## config.mk

```make
export PLATFORM = asap7
export DESIGN_NAME = seq_alu
export DESIGN_NICKNAME = d
export VERILOG_FILES = /design/src/rtl/seq_alu.sv
export SDC_FILE = /design/constraint.sdc
export NUM_CORES = 1
export LEC_CHECK = 0
export ABC_AREA = 1
export BUFFER_PORTS_ARGS = -buffer_cell BUFx2_ASAP7_75t_R
export CAP_MARGIN = 20
export CORE_ASPECT_RATIO = 1.5
export CORE_MARGIN = 1.2
export CORE_UTILIZATION = 35
export CORNER = BC
export CTS_CLUSTER_SIZE = 16
export DETAILED_ROUTE_END_ITERATION = 8
export PLACE_DENSITY = 0.59
export SLEW_MARGIN = 20
export SYNTH_ARGS = -nofsm -noshare
export SYNTH_HDL_FRONTEND = slang
export SYNTH_SLANG_ARGS = --single-unit
```

## constraint.sdc

```tcl
# times in ps, capacitances in fF
create_clock -name clk -period 350 [get_ports clk]
set_input_delay 70 -clock clk [delete_from_list [all_inputs] [get_ports clk]]
set_output_delay 70 -clock clk [all_outputs]
set_load 10 [all_outputs]
```

## src/rtl/seq_alu.sv

```systemverilog
// seq_alu: sequential RISC-V style ALU with a ready/valid request and result handshake.
//   Optional RV32M multiply/divide unit, built only when SEQ_ALU_MULDIV_EN is defined.
//   clk        : single clock, rising edge
//   rst_n      : synchronous active-low reset
//   in_valid   : request present        in_ready : request accepted when both high
//   op1, op2   : WIDTH-bit operands
//   opcode, funct3, funct7 : RISC-V encoding fields, sampled on accept
//   out_valid  : result available (DONE) out_ready : consumer takes the result
//   result     : registered result       zero : result == 0
//   illegal    : accepted encoding unsupported (result forced to 0)
module seq_alu #(
   parameter int WIDTH          = 32,
   parameter int DIV_RADIX_BITS = 1
) (
   input  logic             clk,
   input  logic             rst_n,
   input  logic             in_valid,
   output logic             in_ready,
   input  logic [WIDTH-1:0] op1,
   input  logic [WIDTH-1:0] op2,
   input  logic [6:0]       opcode,
   input  logic [2:0]       funct3,
   input  logic [6:0]       funct7,
   output logic             out_valid,
   input  logic             out_ready,
   output logic [WIDTH-1:0] result,
   output logic             zero,
   output logic             illegal
);
   localparam int SW = $clog2(WIDTH);
   typedef enum logic [1:0] {IDLE, MUL, DIV, DONE} state_t;
   state_t state, state_nx;
   logic accept, is_r, is_i, f7_std, base_ok, go_mul, go_div, div_last;
   logic [SW-1:0] shamt;
   logic [WIDTH-1:0] alu, sra_v;
   assign in_ready  = state == IDLE || (state == DONE && out_ready);
   assign accept    = in_valid && in_ready;
   assign out_valid = state == DONE;
   assign zero      = result == '0;
   assign is_r      = opcode == 7'b0110011;
   assign is_i      = opcode == 7'b0010011;
   assign f7_std    = funct7 == 7'b0000000 || funct7 == 7'b0100000;
   // ITYPE funct7 is immediate data except for the shift-right encodings
   assign base_ok   = (is_r && f7_std) || (is_i && (funct3 != 3'b101 || f7_std));
   assign shamt     = op2[SW-1:0];
   assign sra_v     = $signed(op1) >>> shamt;
   always_comb begin
      alu = '0;
      case (funct3)
         3'b000:  alu = (is_r && funct7[5]) ? op1 - op2 : op1 + op2;
         3'b001:  alu = op1 << shamt;
         3'b010:  alu = {{(WIDTH-1){1'b0}}, $signed(op1) < $signed(op2)};
         3'b011:  alu = {{(WIDTH-1){1'b0}}, op1 < op2};
         3'b100:  alu = op1 ^ op2;
         3'b101:  alu = funct7[5] ? sra_v : op1 >> shamt;
         3'b110:  alu = op1 | op2;
         default: alu = op1 & op2;
      endcase
   end
`ifdef SEQ_ALU_MULDIV_EN
   localparam int ITER = WIDTH / DIV_RADIX_BITS;
   localparam int CW   = $clog2(ITER);
   logic md, sgn, a_neg, b_neg, div0, ovf, a_sx, b_sx, mul_hi, d_negq, d_negr, d_isrem;
   logic [WIDTH-1:0] a_mag, b_mag, nq, q_fin, r_fin, d_quo, d_div;
   logic [WIDTH:0] nr, d_rem;
   logic [2*WIDTH-1:0] mul_a, mul_b, prod;
   logic [CW-1:0] d_cnt;
   assign md       = is_r && funct7 == 7'b0000001;
   assign sgn      = !funct3[0];
   assign a_neg    = sgn && op1[WIDTH-1];
   assign b_neg    = sgn && op2[WIDTH-1];
   assign a_mag    = a_neg ? -op1 : op1;
   assign b_mag    = b_neg ? -op2 : op2;
   assign div0     = op2 == '0;
   assign ovf      = sgn && op1 == {1'b1, {(WIDTH-1){1'b0}}} && op2 == '1;
   // MULH and MULHSU sign-extend op1; only MULH sign-extends op2
   assign a_sx     = (funct3[1] ^ funct3[0]) && op1[WIDTH-1];
   assign b_sx     = funct3[1:0] == 2'b01 && op2[WIDTH-1];
   assign go_mul   = md && !funct3[2];
   assign go_div   = md && funct3[2] && !div0 && !ovf;
   assign div_last = d_cnt == '0;
   assign prod     = mul_a * mul_b;
   // restoring divider: the dividend shifts out of d_quo into the partial remainder
   always_comb begin
      nr = d_rem;
      nq = d_quo;
      for (int i = 0; i < DIV_RADIX_BITS; i++) begin
         nr = {nr[WIDTH-1:0], nq[WIDTH-1]};
         nq = {nq[WIDTH-2:0], 1'b0};
         if (nr >= {1'b0, d_div}) begin
            nr    = nr - {1'b0, d_div};
            nq[0] = 1'b1;
         end
      end
   end
   assign q_fin = d_negq ? -nq : nq;
   assign r_fin = d_negr ? -nr[WIDTH-1:0] : nr[WIDTH-1:0];
`else
   assign go_mul   = 1'b0;
   assign go_div   = 1'b0;
   assign div_last = 1'b1;
`endif
   always_ff @(posedge clk) begin
      if (!rst_n) state <= IDLE;
      else state <= state_nx;
   end
   always_comb begin
      state_nx = state;
      state_nx = accept ? (go_mul ? MUL : go_div ? DIV : DONE) :
                 (state == DONE && out_ready) ? IDLE :
                 (state == MUL || (state == DIV && div_last)) ? DONE : state;
   end
   always_ff @(posedge clk) begin
      if (!rst_n) begin
         result  <= '0;
         illegal <= 1'b0;
      end else if (accept) begin
         result  <= base_ok ? alu : '0;
         illegal <= !base_ok;
`ifdef SEQ_ALU_MULDIV_EN
         // operand staging is harmless for ops that never enter MUL or DIV
         mul_a   <= {{WIDTH{a_sx}}, op1};
         mul_b   <= {{WIDTH{b_sx}}, op2};
         mul_hi  <= funct3[1:0] != 2'b00;
         d_rem   <= '0;
         d_quo   <= a_mag;
         d_div   <= b_mag;
         d_cnt   <= CW'(ITER - 1);
         d_negq  <= a_neg ^ b_neg;
         d_negr  <= a_neg;
         d_isrem <= funct3[1];
         if (md) begin
            illegal <= 1'b0;
            // divide-by-zero and signed overflow finish immediately; MUL and
            // iterating divides overwrite this before reaching DONE
            result  <= funct3[1] ? (ovf ? '0 : op1) : (ovf ? op1 : '1);
         end
`endif
      end
`ifdef SEQ_ALU_MULDIV_EN
      else if (state == MUL) begin
         result  <= mul_hi ? prod[2*WIDTH-1:WIDTH] : prod[WIDTH-1:0];
         illegal <= 1'b0;
      end else if (state == DIV) begin
         d_rem <= nr;
         d_quo <= nq;
         d_cnt <= d_cnt - 1'b1;
         if (div_last) begin
            result  <= d_isrem ? r_fin : q_fin;
            illegal <= 1'b0;
         end
      end
`endif
   end
endmodule

```

# Word-level counts from Yosys, hierarchy flattened
# Cells that the tools add are included.
totals:
  n_memories: 0
  rom_bits: 0
  ff_bits: 35
  latchBits: 0
  wordCells: 49
  ramBits: 0
classes:
  n_mul: 0
  mux: 7
  n_bitwise: 3
  shift: 3
  n_eq_ne: 13
  reduce_logical: 16
  div: 0
  add_sub_neg: 2
  n_lt_le_gt_ge: 2
op_table:
  columns: ["cell", "n"]
  rows:
  - ["32-bit one-hot mux with 7 select lines", 1]
  - ["32-bit two-way mux", 3]
  - ["32-bit < comparator", 2]
  - ["32-bit adder", 1]
  - ["32-bit bitwise AND", 1]
  - ["32-bit zero test", 1]
  - ["32-bit OR", 1]
  - ["32-bit by 5-bit << shifter with 32-bit output", 1]
  - ["32-bit by 5-bit >> shifter with 32-bit output", 1]
  - ["32-bit by 5-bit >>> shifter with 32-bit output", 1]
  - ["32-bit subtractor", 1]
  - ["32-bit bitwise XOR", 1]
  - ["7-bit by 6-bit == test with 1-bit output, second input constant", 2]
  - ["3-bit == test, second input constant", 3]
  - ["7-bit by 5-bit == test with 1-bit output, second input constant", 1]
  - ["7-bit zero test", 1]
  - ["3-bit by 2-bit == test with 1-bit output, second input constant", 2]
  - ["2-bit two-way mux", 3]
  - ["1-bit logical AND", 5]
  - ["1-bit logical OR", 5]
  - ["2-bit == test, second input constant", 2]
  - ["3-bit by 1-bit == test with 1-bit output, second input constant", 1]
  - ["3-bit zero test", 1]
  - ["3-bit != test, second input constant", 1]
  - ["4 further kinds", 4]

# Logic depth before layout (Yosys ltp)
# Gate-level depths: netlist (run 1).
depth:
  ltp_word: 6
  depth_mapped: 18

# Least setup slack after synthesis (run 1)
# Ideal clock, no wire load.
synth_path:
  path_kind: "in2reg"
  startpoint: "input op2[1]"
  endpoint: "register result[16]"
  t_required_ps: 336.1
  path_buffers: 4
  path_slack_ps: 6.6
  setup_ps: 13.9
  t_arrival_ps: 329.5
  stages: 18
  cell_sequence: "BUFx3 -> INVx3 -> BUFx3 -> BUFx3 -> BUFx3 -> FAx1 -> AOI21x1 -> OAI21x1 -> NAND2x1 -> INVx1 -> AOI21x1 -> INVx1 -> AOI21x1 -> NAND2x1 -> AO21x1 -> AOI21x1 -> OAI21x1 -> AOI21x1"
synth_between:
  elab_chain_cells: 4
synth_lines:
  columns: ["element", "line_no", "text"]
  rows:
  - ["start: declaration", "20", "input logic [WIDTH-1:0] op2,"]
  - ["32-bit adder (tied with other cells)", "50", "3'b000: alu = (is_r && funct7[5]) ? op1 - op2 : op1 + op2;"]
  - ["32-bit two-way mux (on tied branches)", "50, 55", null]
  - ["32-bit one-hot mux with 7 select lines (*)", "49", "case (funct3)"]
  - ["32-bit two-way mux (*)", "118", "result <= base_ok ? alu : '0;"]
  - ["end signal: assignment", "118", null]
  - ["end: declaration", "26", "output logic [WIDTH-1:0] result,"]
# Mark *: on every way between the ends. The rest lies on a longest branch, timed or not.
# A chain may end at the register's enable or synchronous reset.

# Final worst setup path (run 1)
layout_path:
  startpoint: "input op2[0]"
  endpoint: "register result[26]"
# The elaborated chain is that of the path after synthesis.

==> impl_metrics.tcl, run 1 <==
set metrics [dict create \
    crit_required_ps 375 \
    ios 121 \
    clk_latency_ps 38 \
    syn_area_um2 229 \
    synth_cells 2298 \
    hold_path.class "primary input to flip-flop" \
    critPathCaptureType "flip-flop" \
    finalMaxSlewViolations 0 \
    vias_per_cell 8.19 \
    port_buffers 120 \
    yosys.cell_types.count 45 \
    cpPeakStageDelay_ps 31 \
    p_leak_nw 146 \
    diodes 0 \
    hold_viol_final 0 \
    ctsResizeCount 0 \
    power_density_nw_per_um2 5670 \
    post-place-ws_ps 28.6 \
    setup_ws_ps 58.2 \
    finalSetupViolations 0 \
    cts_setup_buffers 0 \
    gp_congestion 0.701 \
    holdWs_ps 44.8 \
    syn_nets 2385 \
    die_area_um2 784 \
    syn_avg_cell_area_um2 0.0995 \
    finalSetupTns_ps 0 \
    crit_chain "BUFx2 -> BUFx6f -> BUFx3 -> NAND2x1 -> OAI21x1 -> NAND2x1 -> AO21x1 -> AO21x1 -> AOI21x1 -> OAI21x1 -> NAND2x1 -> OAI21x1 -> AOI21x1" \
    ctsRootBufferMaster "BUFx8" \
    status "complete, no violations" \
    crit_fanout 29 \
    ys_warn_count 1 \
    tightest_slew_ps 147 \
    rows 115 \
    drt_iter0_markers 324 \
    synth-main-ff-cell "DFFHQNx1" \
    finalCriticalPeriod_ps 292 \
    startpoint_type "primary input" \
    path_clk_slew_ps 13 \
    die_y_um 33.7 \
    clockBufferDepth 2 \
    max_slew_margin 0.541 \
    first_pass_iters 4 \
    arrival_ps 317 \
    wirelength_um 8780 \
    seq_area_frac_synth 0.0434 \
    cp_num_buf_inv 3 \
    wl_per_cell_um 3.41 \
    final_nets 2432 \
    grt_pass1_wl_um 12200 \
    grt_pass1_vias 19200 \
    cts_hold_buf 0 \
    rsz0062_at_grt "false" \
    drive_gt1_frac 0.210 \
    vias 21100 \
    synthArstFlopShare 0 \
    fin_crit_sh 0.834 \
    core_area_um2 646 \
    cts_tree "done" \
    area_growth_pct 4.57 \
    ant_nets 0 \
    dpl.hpwl_um 7740 \
    cap_violations 0 \
    drc_errors 0 \
    clock_skew_ps 2.23 \
    grt_use_total 0.130 \
    fp.dieW_um 23.3 \
    grt_max_degree 48 \
    numClockSinks 34 \
    start_util 0.354 \
    cts_buffers 5 \
    fmax_ghz 3.43 \
    cp_slowest_cell "BUFx3" \
    crit_type "primary input to flip-flop" \
    htree_levels 2 \
    reg2reg_setup_slack_ps 136 \
    synth-seq-cells 34 \
    vdd_ir_drop_max_mv 2.18 \
    crit_family "compound AO/OA/AOI/OAI gates" \
    overflow 0 \
]
==> synthesized netlist by cell type, types with 11 or more instances <==
cell type / number / area share
AND3x1: 19 / 0.0073
NAND2x2: 24 / 0.015
BUFx3: 39 / 0.015
NOR2x1: 277 / 0.11
NOR2x2: 21 / 0.013
BUFx2: 75 / 0.024
NAND2x1: 332 / 0.13
XNOR2x2: 28 / 0.020
DFFHQNx1: 34 / 0.043
XOR2x2: 37 / 0.026
AO221x1: 11 / 0.0070
NAND3x1: 21 / 0.015
OAI21x1: 323 / 0.16
OR2x2: 11 / 0.0042
BUFx6f: 12 / 0.0077
AND4x1: 11 / 0.0049
AO21x1: 168 / 0.064
AOI21x1: 327 / 0.17
INVx2: 19 / 0.0048
OA21x2: 74 / 0.033
INVx1: 280 / 0.054
NOR3x1: 20 / 0.014
AND2x2: 79 / 0.030
==> per-layer routing <==
layer / GRT usage / vias up / routed length (um)
M1: - / 7616 / -
M5: 0.0716 / 12 / 780
M3: 0.307 / 1559 / 4850
M2: 0.224 / 11500 / 2330
M7: 0.00589 / - / 54
M6: 0.00143 / 10 / 13
M4: 0.0178 / 370 / 752
==> registers in the layout, summed over array words and instances (netlist names) <==
name and cells:
state 1, result 32, illegal 1
==> worst reg2reg max path, stage delays in order (launching register included) <==
cell      delay, ps
DFFHQNx1         41
NOR2x1           14
INVx1            11
AND2x2           19
NAND2x1           9
NOR2x1           11
BUFx3            28
OA21x2           48
OAI21x1          13
AOI21x1           9
==> final timing paths <==
| check | cells past startpoint | to | startpoint |
|---|---|---|---|
| setup / recovery | 13 | result[26] | op2[0] |
| hold / removal | 2 | state[0] | rst_n |
| setup reg to reg | 9 | result[3] | state[0] |
| hold reg to reg | 2 | result[24] | result[24] |
==> cells in the final DEF (no fill, tap or decap), drive strengths merged, types with 28 or more instances in the layout <==
cell type and instances:
NAND2 356, AOI21 327, OAI21 323, INV 302, NOR2 298, BUF 188
AO21 168, AND2 80, OA21 74, XOR2 37, DFFHQN 34, XNOR2 28
==> where the power goes <==
group / switching, W / internal (W)
logic: 0.000703 / 0.000338
clock network: 0.0000637 / 0.000103
registers: 0.000000465 / 0.000147
==> per-stage QoR <==
| step | std cells | cell area (um2) | power [W] | util |
|---|---|---|---|---|
| floorplan | 2298 | 229 | 0.00103 | - |
| global placement | 2568 | 238 | 0.00117 | 0.368 |
| detailed placement | 2568 | 238 | 0.00118 | 0.368 |
| CTS | 2575 | 239 | 0.00134 | 0.370 |
| global route | 2575 | 239 | 0.00138 | 0.370 |
| finish | 2575 | 239 | 0.00136 | 0.370 |
==> area by class of cell <==
cell class	instances	area [um2]
repair buffers	181	14.8
inverters	302	13.6
fillers	3459	407
flip-flops and latches	34	9.91
well taps	230	6.71
multi-input cells	1821	193
clock buffers	7	1.34
==> logic make-up (layout without fill, tap and decap cells) <==
kind of cell             after synthesis  after routing  share of synthesized area
buffers and inverters                443            490                      0.114
AO/OA/AOI/OAI                        923            923                      0.450
XOR/XNOR                              65             65                     0.0456
flip-flops                            34             34                     0.0434
adder cells (fa/ha/maj)                2              2                    0.00179
AND/OR/NAND/NOR                      831            831                      0.345
Power figures use the tool's default switching activity.
==> run 2: changes to the inputs <==
clock period = 260 ps   (was 350 ps; I/O delays follow)
==> run 2 against run 1 <==
Die area unchanged. Clock power is 28% higher. Largest cell class unchanged. Clock skew shrank 0.45 ps. Via count increased by 8.4%.
==> impl_metrics.tcl, run 2 (synthesis results as in run 1) <==
set metrics [dict create \
    cts_buffers 5 \
    clk_latency_ps 37 \
    grt_max_degree 34 \
    vias_per_cell 7.54 \
    die_y_um 33.7 \
    vdd_ir_drop_max_mv 2.89 \
    crit_type "primary input to flip-flop" \
    grt_pass1_vias 21200 \
    fillers 3504 \
    cts_tree "done" \
    startpoint_type "primary input" \
    crit_family "compound AO/OA/AOI/OAI gates" \
    wl_m3_um 5180 \
    tightest_slew_ps 111 \
    overflow 0 \
    crit_required_ps 287 \
    ios 121 \
    cp_slowest_cell "OA21x2" \
    final_nets 2891 \
    critPathCaptureType "flip-flop" \
    wirelength_m2_um 2440 \
    crit_chain "BUFx2 -> INVx2 -> BUFx3 -> BUFx6f -> AO21x1 -> NAND2x1 -> INVx1 -> OA21x2 -> NOR3x1 -> OAI21x1 -> NOR2x1 -> NOR2x1 -> OAI21x1 -> AOI21x1" \
    arrival_ps 284 \
    max_flop_register "result" \
    cpPeakStageDelay_ps 25 \
    crit_fanout 12 \
    ant_nets 0 \
    p_leak_nw 186 \
    status "complete, no violations" \
    clockBufferDepth 2 \
    final_cell_count_no_fill 3035 \
    rows 115 \
    fin_crit_sh 0.987 \
    cts_setup_buffers 0 \
    drc_errors 0 \
    dpl.hpwl_um 8230 \
    m4_length_um 772 \
    postLayoutCoreUtil 0.438 \
    numClockSinks 34 \
    largest_reg_flops 32 \
    die_area_um2 784 \
    power_density_nw_per_um2 7480 \
    multiInputGateArea_um2 193 \
    cp_num_buf_inv 5 \
    drt_iter0_markers 272 \
    gp_congestion 0.679 \
    placed_area_um2 281 \
    seqCellArea_um2 9.91 \
    hold_viol_final 0 \
    diodes 0 \
    fp.dieW_um 23.3 \
    rsz0062_at_grt "false" \
    cts_hold_buf 0 \
    reg_top3 "result (32), illegal (1), state (1)" \
    grt_use_total 0.136 \
    first_pass_iters 4 \
    max_slew_margin 0.653 \
    start_util 0.354 \
    wl_per_cell_um 2.99 \
    placedCellCount 3026 \
    drive_gt1_frac 0.340 \
    fmax_ghz 3.90 \
    ctsRootBufferMaster "BUFx8" \
    final_common_cell "BUFx3" \
    area_growth_pct 23.7 \
    finalCriticalPeriod_ps 257 \
    wirelength_um 9080 \
    port_buffers 120 \
    vias 22900 \
    ctsResizeCount 0 \
    grt_pass1_wl_um 12800 \
    core_area_um2 646 \
    clock_skew_ps 1.78 \
    htree_levels 2 \
    cap_violations 0 \
    finalSetupViolations 0 \
    final_cell_mix "BUFx3, NAND2x1, AOI21x1" \
    post-route-cell-area_um2 283 \
    hold_path.class "primary input to flip-flop" \
    path_clk_slew_ps 13 \
    finalMaxSlewViolations 0 \
]
run 2: final timing paths:
check        cells past startpoint  slack, ps      start    endpoint
max                             14          3     op2[0]   result[1]
min                              2         28      rst_n    state[0]
max reg2reg                     10         56   state[0]  result[13]
min reg2reg                      2         49  result[2]   result[2]
run 2: cell type report:
cell class,instances,share of cell area
sequential,34,0.0351
inverter,302,0.0484
multi-input combinational,1821,0.681
clock buffer,8,0.00459
timing repair buffer,640,0.207
tap,230,0.0237
run 2: stage by stage:
stage	worst slack (ps)	hold slack, ps	TNS (ps)	power [W]
after floorplan	-27.8	46.7	-256	0.00139
after global placement	-30.0	48.3	-692	0.00188
after CTS	3.48	27.6	0	0.00210
after global routing	0.948	28.3	0	0.00216
final	3.38	27.7	0	0.00212
after detailed placement	-32.2	48.5	-732	0.00189
run 2: per-layer routing:
metal / vias to the layer above / GRT usage / share of wire
M3: 1573 / 0.331 / 0.57
M6: 4 / 0 / 0.00055
M5: 6 / 0.0599 / 0.073
M4: 339 / 0.0181 / 0.085
M2: 12400 / 0.236 / 0.27
M7: - / 0.00329 / 0.0028
M1: 8535 / - / -
run 2: report_power, final:
part	internal [W]	switching (W)	total, W
Combinational	0.000694	0.00101	0.00170
Sequential	0.000198	0.000000612	0.000199
Clock	0.000127	0.0000858	0.000213
Total	0.00102	0.00110	0.00212
